### src/rtl/pulse_stretch.sv
// pulse_stretch: turns single-cycle event pulses into fixed-length visible
// pulses (ON_CYCLES high, then GAP_CYCLES forced low) per channel. Events that
// arrive while a channel is busy are counted and replayed one at a time; a
// sticky ovf flag records any event dropped because the counter was full.
// Build option: define PULSE_STRETCH_EDGE_IN_EN to treat x as a level input
// and take an event only on its rising edge.
module pulse_stretch #(
    parameter int unsigned WIDTH      = 1,
    parameter int unsigned ON_CYCLES  = 5000000,
    parameter int unsigned GAP_CYCLES = 5000000,
    parameter int unsigned PEND_W     = 4
) (
    input  logic             clk,
    input  logic             rstn,
    input  logic [WIDTH-1:0] x,
    output logic [WIDTH-1:0] y,
    output logic [WIDTH-1:0] ovf
);

    localparam int unsigned MAX_CYCLES = (ON_CYCLES > GAP_CYCLES) ? ON_CYCLES : GAP_CYCLES;
    localparam int unsigned TW         = $clog2(MAX_CYCLES + 1);
    localparam logic [TW-1:0]     ON_RELOAD  = TW'(ON_CYCLES - 1);
    localparam logic [TW-1:0]     GAP_RELOAD = TW'(GAP_CYCLES - 1);
    localparam logic [PEND_W-1:0] PEND_MAX   = '1;

    typedef enum logic [1:0] {
        IDLE = 2'd0,
        ON   = 2'd1,
        GAP  = 2'd2
    } state_t;

    logic [WIDTH-1:0] ev;

`ifdef PULSE_STRETCH_EDGE_IN_EN
    logic [WIDTH-1:0] x_d;

    // One-cycle delayed copy of x for rising-edge detection
    always_ff @(posedge clk) begin
        if (!rstn) begin
            x_d <= '0;
        end else begin
            x_d <= x;
        end
    end

    assign ev = x & ~x_d;
`else
    assign ev = x;
`endif

    for (genvar i = 0; i < WIDTH; i++) begin : g_ch
        state_t            state;
        logic [TW-1:0]     timer;
        logic [PEND_W-1:0] pend;
        logic              y_r;
        logic              ovf_r;
        logic              gap_exp;
        logic              inc;
        logic              dec;

        // Queue bookkeeping: an event at GAP expiry with nothing queued starts ON directly
        always_comb begin
            gap_exp = 1'b0;
            inc     = 1'b0;
            dec     = 1'b0;
            gap_exp = (state == GAP) && (timer == '0);
            inc     = ev[i] && (state != IDLE) && !(gap_exp && (pend == '0));
            dec     = gap_exp && (pend != '0);
        end

        // Per-channel IDLE/ON/GAP sequencer with pending counter and sticky overflow
        always_ff @(posedge clk) begin
            if (!rstn) begin
                state <= IDLE;
                timer <= '0;
                pend  <= '0;
                y_r   <= 1'b0;
                ovf_r <= 1'b0;
            end else begin
                case (state)
                    IDLE: begin
                        if (ev[i]) begin
                            state <= ON;
                            timer <= ON_RELOAD;
                            y_r   <= 1'b1;
                        end
                    end
                    ON: begin
                        if (timer != '0) begin
                            timer <= timer - TW'(1);
                        end else begin
                            state <= GAP;
                            timer <= GAP_RELOAD;
                            y_r   <= 1'b0;
                        end
                    end
                    GAP: begin
                        if (timer != '0) begin
                            timer <= timer - TW'(1);
                        end else if ((pend != '0) || ev[i]) begin
                            state <= ON;
                            timer <= ON_RELOAD;
                            y_r   <= 1'b1;
                        end else begin
                            state <= IDLE;
                        end
                    end
                    default: begin
                        state <= IDLE;
                        timer <= '0;
                        y_r   <= 1'b0;
                    end
                endcase

                if (inc && !dec) begin
                    if (pend == PEND_MAX) begin
                        ovf_r <= 1'b1;
                    end else begin
                        pend <= pend + PEND_W'(1);
                    end
                end else if (dec && !inc) begin
                    pend <= pend - PEND_W'(1);
                end
            end
        end

        assign y[i]   = y_r;
        assign ovf[i] = ovf_r;
    end

endmodule

### config.mk
export PLATFORM = asap7
export DESIGN_NAME = pulse_stretch
export DESIGN_NICKNAME = d
export VERILOG_FILES = /design/src/rtl/pulse_stretch.sv
export SDC_FILE = /design/constraint.sdc
export NUM_CORES = 1
export LEC_CHECK = 0
export BUFFER_PORTS_ARGS = -buffer_cell BUFx4_ASAP7_75t_R
export CAP_MARGIN = 10
export CORE_UTILIZATION = 43
export CORNER = BC
export CTS_CLUSTER_DIAMETER = 15
export DETAILED_ROUTE_END_ITERATION = 8
export SLEW_MARGIN = 20
export SYNTH_ARGS = -nofsm -noshare
export SYNTH_HDL_FRONTEND = slang
export SYNTH_SLANG_ARGS = --single-unit
### constraint.sdc
# times in ps, capacitances in fF
create_clock -name clk -period 365 [get_ports clk]
set_input_delay 36.5 -clock clk [delete_from_list [all_inputs] [get_ports clk]]
set_output_delay 36.5 -clock clk [all_outputs]
set_load 2 [all_outputs]
==> impl_metrics.toml, run 1 <==
[drt]
num_vias = 1944
wirelength_um = 498
antenna_left = 0
viasPerCell = 6.73
wl_m3_um = 244
top_layer = "M5"
firstDrtPassIters = 3
wl_per_cell_um = 1.72
drc = 0
m2_length_um = 214
drt_iter0_markers = 61
wl_m4_um = 29

[min_path]
hp-start = "rstn"
hp-class = "input port to flip-flop"

[logic_synthesis]
seq_area_frac_synth_pct = 31.2
ys_warn_count = 1
synth_nets = 231
synthFlopType = "DFFHQNx1"
syn-cell-area_um2 = 29.0
syn_inst = 227
async_flop_share_pct = 0
ys_types = 38
postSynthRegisterBits = 31
synth_area_per_cell_um2 = 0.128

[power]
leakage_nw = 19.5
power.density_nw_per_um2 = 10100
max-vdd-ir-drop_mv = 2.39

[setup_path]
slowest_delay_ps = 51
cp.arrival_ps = 313
crit_start = "g_ch[0].timer[1]"
critical-path-top-delay-family = "simple AND/OR/NAND/NOR gates"
worstSetupStartpointType = "flip-flop"
critPathBufInv = 0
path_cells = "AND5x2 -> NAND2x1 -> OR5x1 -> NAND2x1 -> FAx1 -> OR3x1 -> AOI21x1 -> AO221x1 -> AND4x1 -> OR2x2"
worstSetupEndpointType = "flip-flop"
worstSetupPathType = "flip-flop to flip-flop"
r2r-start = "g_ch[0].timer[1]"
worstPathRequired_ps = 395
cp_max_fo = 11
timing.critical_path.mode_cell = "NAND2x1"
cp_slowest_cell = "DFFHQNx1"

[status]
status = "complete, no violations"

[placed_design]
place.detailed.hpwl_um = 354
gp_congestion = 0.560
io_buffers = 4
preCtsSetupSlack_ps = 81.0

[global_routing]
grt_max_degree = 26
grt_pass1_vias = 1820
grt_use_total_pct = 6.38
grt_remaining_overflow = 0
grt_pass1_wl_um = 835

[sta]
setup_viol_count_final = 0
hold_viol = 0
fin_tns_setup_ps = 0
finClkSkew_ps = 3.09
rsz0062_at_grt = "no"
relSlewSlack_pct = 76.9
fin_ws_ps = 81.8
max_freq_ghz = 3.53
period_share_pct = 77.6
fin_crit_ps = 283
slew_viol_final = 0
max_slew.worst_pin.slew_ps = 73.8

[floorplan]
die_w_um = 10.2
ioPinCount = 5
dieHeight_um = 10.2
dieArea_um2 = 104
num_rows = 30
start_util_pct = 43.8
core-area_um2 = 66.0

[clock_tree]
cts_setup_buffers = 0
cts_tree = "built"
clkSinkCount = 31
cts_made_buffers = 5
clk_latency_ps = 37
cts_resized = 0
h-tree-depth = 2
clk_pin_slew_ps = 22
root_buffer = "BUFx2"
cts_hold_buf = 0
clockBufferDepth = 2

[finish]
nets = 232
multi_input_area_um2 = 17.7
seq_area_um2 = 9.04
area_delta_synth_final_pct = 6.44
antenna_cells = 0
fillers = 353
final_cell_mix = "DFFHQNx1 (31), INVx1 (25), AND2x2 (22)"
final_common_cell = "DFFHQNx1"
drive_gt1_share_pct = 38.4

[run]
drv_cap = 0
## report_power, final
group | leakage (nW) | switching [mW] | total [mW] | internal [mW]
Sequential | 4.99 | 0.0109 | 0.149 | 0.138
Clock | 0.533 | 0.0442 | 0.0879 | 0.0437
Combinational | 13.9 | 0.0383 | 0.0758 | 0.0375
Total | 19.5 | 0.0934 | 0.313 | 0.219
## metrics by stage
stage	cells	utilization, %	cell area (um^2)	hold slack (ps)	total power, mW
finish	289	46.7	30.8	28.4	0.313
global route	289	46.7	30.8	28.0	0.323
CTS	289	46.7	30.8	28.0	0.315
detailed placement	281	45.5	30.1	46.9	0.229
global placement	281	45.5	30.1	47.0	0.229
floorplan	227	-	29.0	45.3	0.225
## logic make-up after synthesis
kind of cell	Yosys count	synth area share, %
compound gates	55	20.6
fa+ha+maj	4	2.06
simple gates	91	32.8
xor+xnor	10	5.64
flops	31	31.2
buf+inv	36	7.65
## worst reg2reg max path, delay by kind of cell (launching register included)
kind,cells,stage delay (ps)
AND/OR/NAND/NOR,7,175
flip-flops,1,51
AO/OA/AOI/OAI,2,27
adder cells (fa/ha/maj),1,22
## metal layers
metal | vias to the layer above | track usage (%)
M1 | 804 | -
M2 | 1072 | 14.6
M3 | 57 | 12.7
M4 | 11 | 1.88
M5 | 0 | 1.71
M6 | 0 | 0
M7 | - | 0
## layout make-up
cell class | count | share of cell area, %
multi-input combinational | 160 | 57.4
clock buffer | 8 | 2.41
inverter | 25 | 3.55
sequential | 31 | 29.3
timing repair buffer | 5 | 1.61
tap | 60 | 5.68
## sequential cells by signal, summed over array words and instances, names as in the netlist
name and cells:
g_ch.timer 23, g_ch.pend 4, g_ch.state 2, ovf 1, y 1
## final timing paths
check                      to  depth (start not counted)  slack [ps]
min          g_ch[0].state[1]                          2          28
max           g_ch[0].pend[2]                         10          82
min reg2reg               ovf                          2          47
max reg2reg   g_ch[0].pend[2]                         10          82
## cells in the mapped netlist (all sizes together) (5+ instances only)
| master | count | area share, % |
|---|---|---|
| OAI21 | 5 | 2.0 |
| OA211 | 9 | 3.6 |
| AND3 | 12 | 4.1 |
| AND4 | 14 | 5.2 |
| AO21 | 11 | 3.4 |
| AOI21 | 5 | 2.0 |
| DFFHQN | 31 | 31 |
| AO32 | 6 | 2.4 |
| OA21 | 16 | 5.6 |
| BUF | 11 | 3.9 |
| INV | 25 | 3.8 |
| XNOR2 | 10 | 5.6 |
| NAND2 | 14 | 4.2 |
| AND5 | 8 | 3.8 |
| AND2 | 24 | 7.7 |
Note: power is estimated with default switching activity, not from simulation.
==> run 2: changes to the inputs <==
- clock period: 365 -> 284 ps (I/O delays scaled with it)
==> run 2 against run 1 <==
Compared with the run above: worst setup slack got worse by 65 ps; non-clock buffer count rose by 12; total power rose by 31%; utilization rose by 1.5 points; sequential power rose by 26%; clock power rose by 27%; via count rose by 3.1%; combinational power rose by 44%; cell count rose by 3.8%; first-iteration DRC count fell by 28%; critical path type unchanged; largest power group unchanged.
==> impl_metrics.toml, run 2 (synthesis results as in run 1) <==
[min_path]
whs_path_depth = 2
hp-start = "rstn"
holdPathEnd = "g_ch[0].state[1]"
hp-class = "input port to flip-flop"

[clock_tree]
cts_resized = 0
cts_made_buffers = 5
cts_setup_buffers = 0
h-tree-depth = 2
cts_hold_buf = 0
clk_latency_ps = 38
root_buffer = "BUFx2"
cts_tree = "built"
clockBufferDepth = 2
clk_pin_slew_ps = 23
clkSinkCount = 31

[floorplan]
dieHeight_um = 10.2
start_util_pct = 43.8
core-area_um2 = 66.0
dieArea_um2 = 104
die_w_um = 10.2
num_rows = 30
ioPinCount = 5

[drt]
wirelength_um = 516
antenna_left = 0
num_vias = 2005
wl_per_cell_um = 1.72
drt_iter0_markers = 44
drc = 0
firstDrtPassIters = 4
viasPerCell = 6.68

[finish]
fillers = 351
largest_reg_flops = 23
post-route-util_pct = 48.2
reg_top3 = "g_ch.timer x23, g_ch.pend x4, g_ch.state x2"
fin_cells = 300
final_cell_mix = "DFFHQNx1 (31), INVx1 (25), AND2x2 (22)"
area_delta_synth_final_pct = 9.97
final_common_cell = "DFFHQNx1"
antenna_cells = 0
drive_gt1_share_pct = 41.3
top_register = "g_ch.timer"
nets = 244

[sta]
period_share_pct = 94.2
max_slew.worst_pin.slew_ps = 76.7
fin_tns_setup_ps = 0
holdWs_ps = 21.1
setup_viol_count_final = 0
finClkSkew_ps = 3.60
max_freq_ghz = 3.74
rsz0062_at_grt = "no"
fin_crit_ps = 268
hold_viol = 0
relSlewSlack_pct = 76.0
slew_viol_final = 0

[setup_path]
worstPathRequired_ps = 314
cp.arrival_ps = 298
worstSetupPathType = "flip-flop to flip-flop"
ff2ff_path_depth = 10
crit_start = "g_ch[0].timer[1]"
ff2ff_setup_slack_ps = 16
r2r-end = "g_ch[0].pend[2]"
cp_max_fo = 5
r2r-start = "g_ch[0].timer[1]"
worstSetupEndpointType = "flip-flop"
worstSetupStartpointType = "flip-flop"

[global_routing]
grt_pass1_vias = 1842
grt_max_degree = 26
grt_pass1_wl_um = 845
grt_remaining_overflow = 0
grt_use_total_pct = 6.56

[power]
leakage_nw = 20.6
max-vdd-ir-drop_mv = 2.96
totalPowerFinal_mw = 0.410
power.density_nw_per_um2 = 12900

[placed_design]
place.detailed.hpwl_um = 380
gp_congestion = 0.553
io_buffers = 4
dp.cells = 293

[status]
status = "complete, no violations"

[run]
drv_cap = 0
[run 2: layout make-up]
class / count / area (um^2) / share of cell area, %
well taps: 60 / 1.75 / 5.49
inverters: 25 / 1.09 / 3.43
clock buffers: 7 / 0.714 / 2.24
multi-input cells: 160 / 17.7 / 55.6
repair buffers: 17 / 1.55 / 4.85
flip-flops and latches: 31 / 9.04 / 28.4
[run 2: per-stage QoR]
stage / area (um^2) / worst slack [ps]
2_1_floorplan: 29.0 / 7.60
3_3_place_gp: 31.1 / 17.9
3_5_place_dp: 31.1 / 15.3
4_1_cts: 31.8 / 17.5
5_1_grt: 31.8 / 7.96
6_report: 31.8 / 16.5
[run 2: critical path: stages (launching register included)]
cell and delay [ps]:
DFFHQNx1 51, AND5x2 32, NAND2x1 7, OR5x1 38
NAND2x1 19, FAx1 22, OR3x1 26, AOI21x1 9
AO221x1 18, AND4x1 22, OR2x2 14
[run 2: how the worst max path moves through the flow]
stage                     slack (ps)              end  cells after the start
after detailed placement          15  g_ch[0].pend[2]                     10
after global routing               8  g_ch[0].pend[2]                     10
final                             16  g_ch[0].pend[2]                     10
after floorplan                    8  g_ch[0].pend[2]                     11
after global placement            18  g_ch[0].pend[2]                     10
after CTS                         18  g_ch[0].pend[2]                     10
[run 2: layer usage]
metal / share of wire [%] / routed length, um / vias up / track usage, %
M1: - / - / 826 / -
M2: 42 / 216 / 1106 / 15.0
M3: 52 / 270 / 64 / 13.4
M4: 4.3 / 22 / 9 / 1.84
M5: 1.4 / 7 / 0 / 1.50
M6: 0 / 0 / 0 / 0
M7: 0 / 0 / - / 0
[run 2: where the power goes]
part | internal, mW | switching (mW) | total, mW
registers | 0.178 | 0.0108 | 0.188
logic | 0.0549 | 0.0542 | 0.109
clock network | 0.0558 | 0.0566 | 0.112
total | 0.288 | 0.122 | 0.410
==> run 3: changes to the inputs <==
- PLACE_DENSITY: not set -> 0.71
==> run 3 against run 2 <==
Compared with the run above: die area stayed put; critical path depth did not move; total power is 0.55% higher; cell area is 0.82% higher; cell count increased by 1.0%; critical path type unchanged; largest power group unchanged.
==> impl_metrics.toml, run 3 (synthesis results as in run 1) <==
[status]
status = "complete, no violations"

[finish]
drive_gt1_share_pct = 42.0
largest_reg_flops = 23
nets = 247
fin_cells = 303
reg_top3 = "g_ch.timer x23, g_ch.pend x4, g_ch.state x2"
top_register = "g_ch.timer"
area_delta_synth_final_pct = 10.9
final_common_cell = "DFFHQNx1"
antenna_cells = 0
final_cell_mix = "DFFHQNx1 (31), INVx1 (25), AND2x2 (22)"

[sta]
fin_crit_ps = 268
relSlewSlack_pct = 80.7
hold_viol = 0
period_share_pct = 94.5
rsz0062_at_grt = "no"
fin_tns_setup_ps = 0
max_freq_ghz = 3.73
finClkSkew_ps = 4.25
setup_viol_count_final = 0
max_slew.worst_pin.slew_ps = 61.8
slew_viol_final = 0

[global_routing]
grt_pass1_wl_um = 875
grt_remaining_overflow = 0
grt_pass1_vias = 2001
grt_use_total_pct = 6.58
grt_max_degree = 26

[placed_design]
gp_congestion = 0.558
io_buffers = 4
dp.cells = 296
place.detailed.hpwl_um = 377

[min_path]
holdPathEnd = "g_ch[0].timer[11]"
hp-start = "rstn"
hp-class = "input port to flip-flop"
whs_path_depth = 2

[setup_path]
r2r-end = "g_ch[0].pend[2]"
critPathBufInv = 0
cp_max_fo = 4
cp_slowest_cell = "DFFHQNx1"
ff2ff_path_depth = 10
path_cells = "AND4x1 -> NAND2x1 -> OR5x1 -> NAND2x1 -> FAx1 -> OR3x1 -> AOI21x1 -> AO221x1 -> AND4x1 -> OR2x2"
worstSetupStartpointType = "flip-flop"
worstSetupEndpointType = "flip-flop"
worstSetupPathType = "flip-flop to flip-flop"
ff2ff_setup_slack_ps = 16
critical-path-top-delay-family = "simple AND/OR/NAND/NOR gates"
cp.arrival_ps = 298
r2r-start = "g_ch[0].timer[6]"
slowest_delay_ps = 48
worstPathRequired_ps = 314

[clock_tree]
h-tree-depth = 2
cts_resized = 0
cts_setup_buffers = 0
cts_hold_buf = 0
cts_made_buffers = 5
root_buffer = "BUFx2"
clockBufferDepth = 2
clk_latency_ps = 38
cts_tree = "built"
clkSinkCount = 31
clk_pin_slew_ps = 23

[drt]
wirelength_um = 511
antenna_left = 0
firstDrtPassIters = 3
wl_per_cell_um = 1.69
wl_m4_um = 38
wl_m3_um = 255
m2_length_um = 210
drc = 0
drt_iter0_markers = 68
viasPerCell = 6.89
num_vias = 2087

[power]
power.density_nw_per_um2 = 12800
leakage_nw = 20.9
max-vdd-ir-drop_mv = 2.53

[floorplan]
core-area_um2 = 66.0
start_util_pct = 43.8
dieArea_um2 = 104
num_rows = 30
dieHeight_um = 10.2
ioPinCount = 5
die_w_um = 10.2

[run]
drv_cap = 0
run 3: cell type report:
type / count / area, um^2
clock buffers: 7 / 0.714
fillers: 366 / 33.9
inverters: 25 / 1.09
multi-input cells: 160 / 17.7
flip-flops and latches: 31 / 9.04
well taps: 60 / 1.75
repair buffers: 20 / 1.81
run 3: worst max path at each step:
stage,from,endpoint,depth (start not counted)
after floorplan,g_ch[0].timer[0],g_ch[0].pend[2],11
after global placement,g_ch[0].timer[6],g_ch[0].pend[2],10
after detailed placement,g_ch[0].timer[6],g_ch[0].pend[2],10
after CTS,g_ch[0].timer[6],g_ch[0].pend[2],10
after global routing,g_ch[0].timer[6],g_ch[0].pend[2],10
final,g_ch[0].timer[6],g_ch[0].pend[2],10
run 3: where the power goes:
| part | leakage, nW | internal [mW] | switching, mW |
|---|---|---|---|
| Sequential | 4.99 | 0.178 | 0.0104 |
| Clock | 0.533 | 0.0558 | 0.0564 |
| Combinational | 15.3 | 0.0566 | 0.0553 |
run 3: through the flow:
stage	setup slack, ps	hold WS [ps]	cell area (um^2)	util (%)	power (mW)
floorplan	7.60	42.0	29.0	-	0.289
global placement	19.3	47.4	31.4	47.5	0.305
detailed placement	15.7	47.6	31.4	47.5	0.305
CTS	17.6	20.3	32.1	48.6	0.413
global route	7.20	21.2	32.1	48.6	0.424
finish	15.6	20.9	32.1	48.6	0.412
run 3: routing by layer:
layer / vias to the layer above / track usage, % / part of all wire [%]
M7: - / 0 / 0
M6: 0 / 0 / 0
M5: 0 / 1.25 / 1.4
M4: 7 / 1.96 / 7.4
M3: 89 / 13.3 / 50
M2: 1159 / 15.4 / 41
M1: 832 / - / -
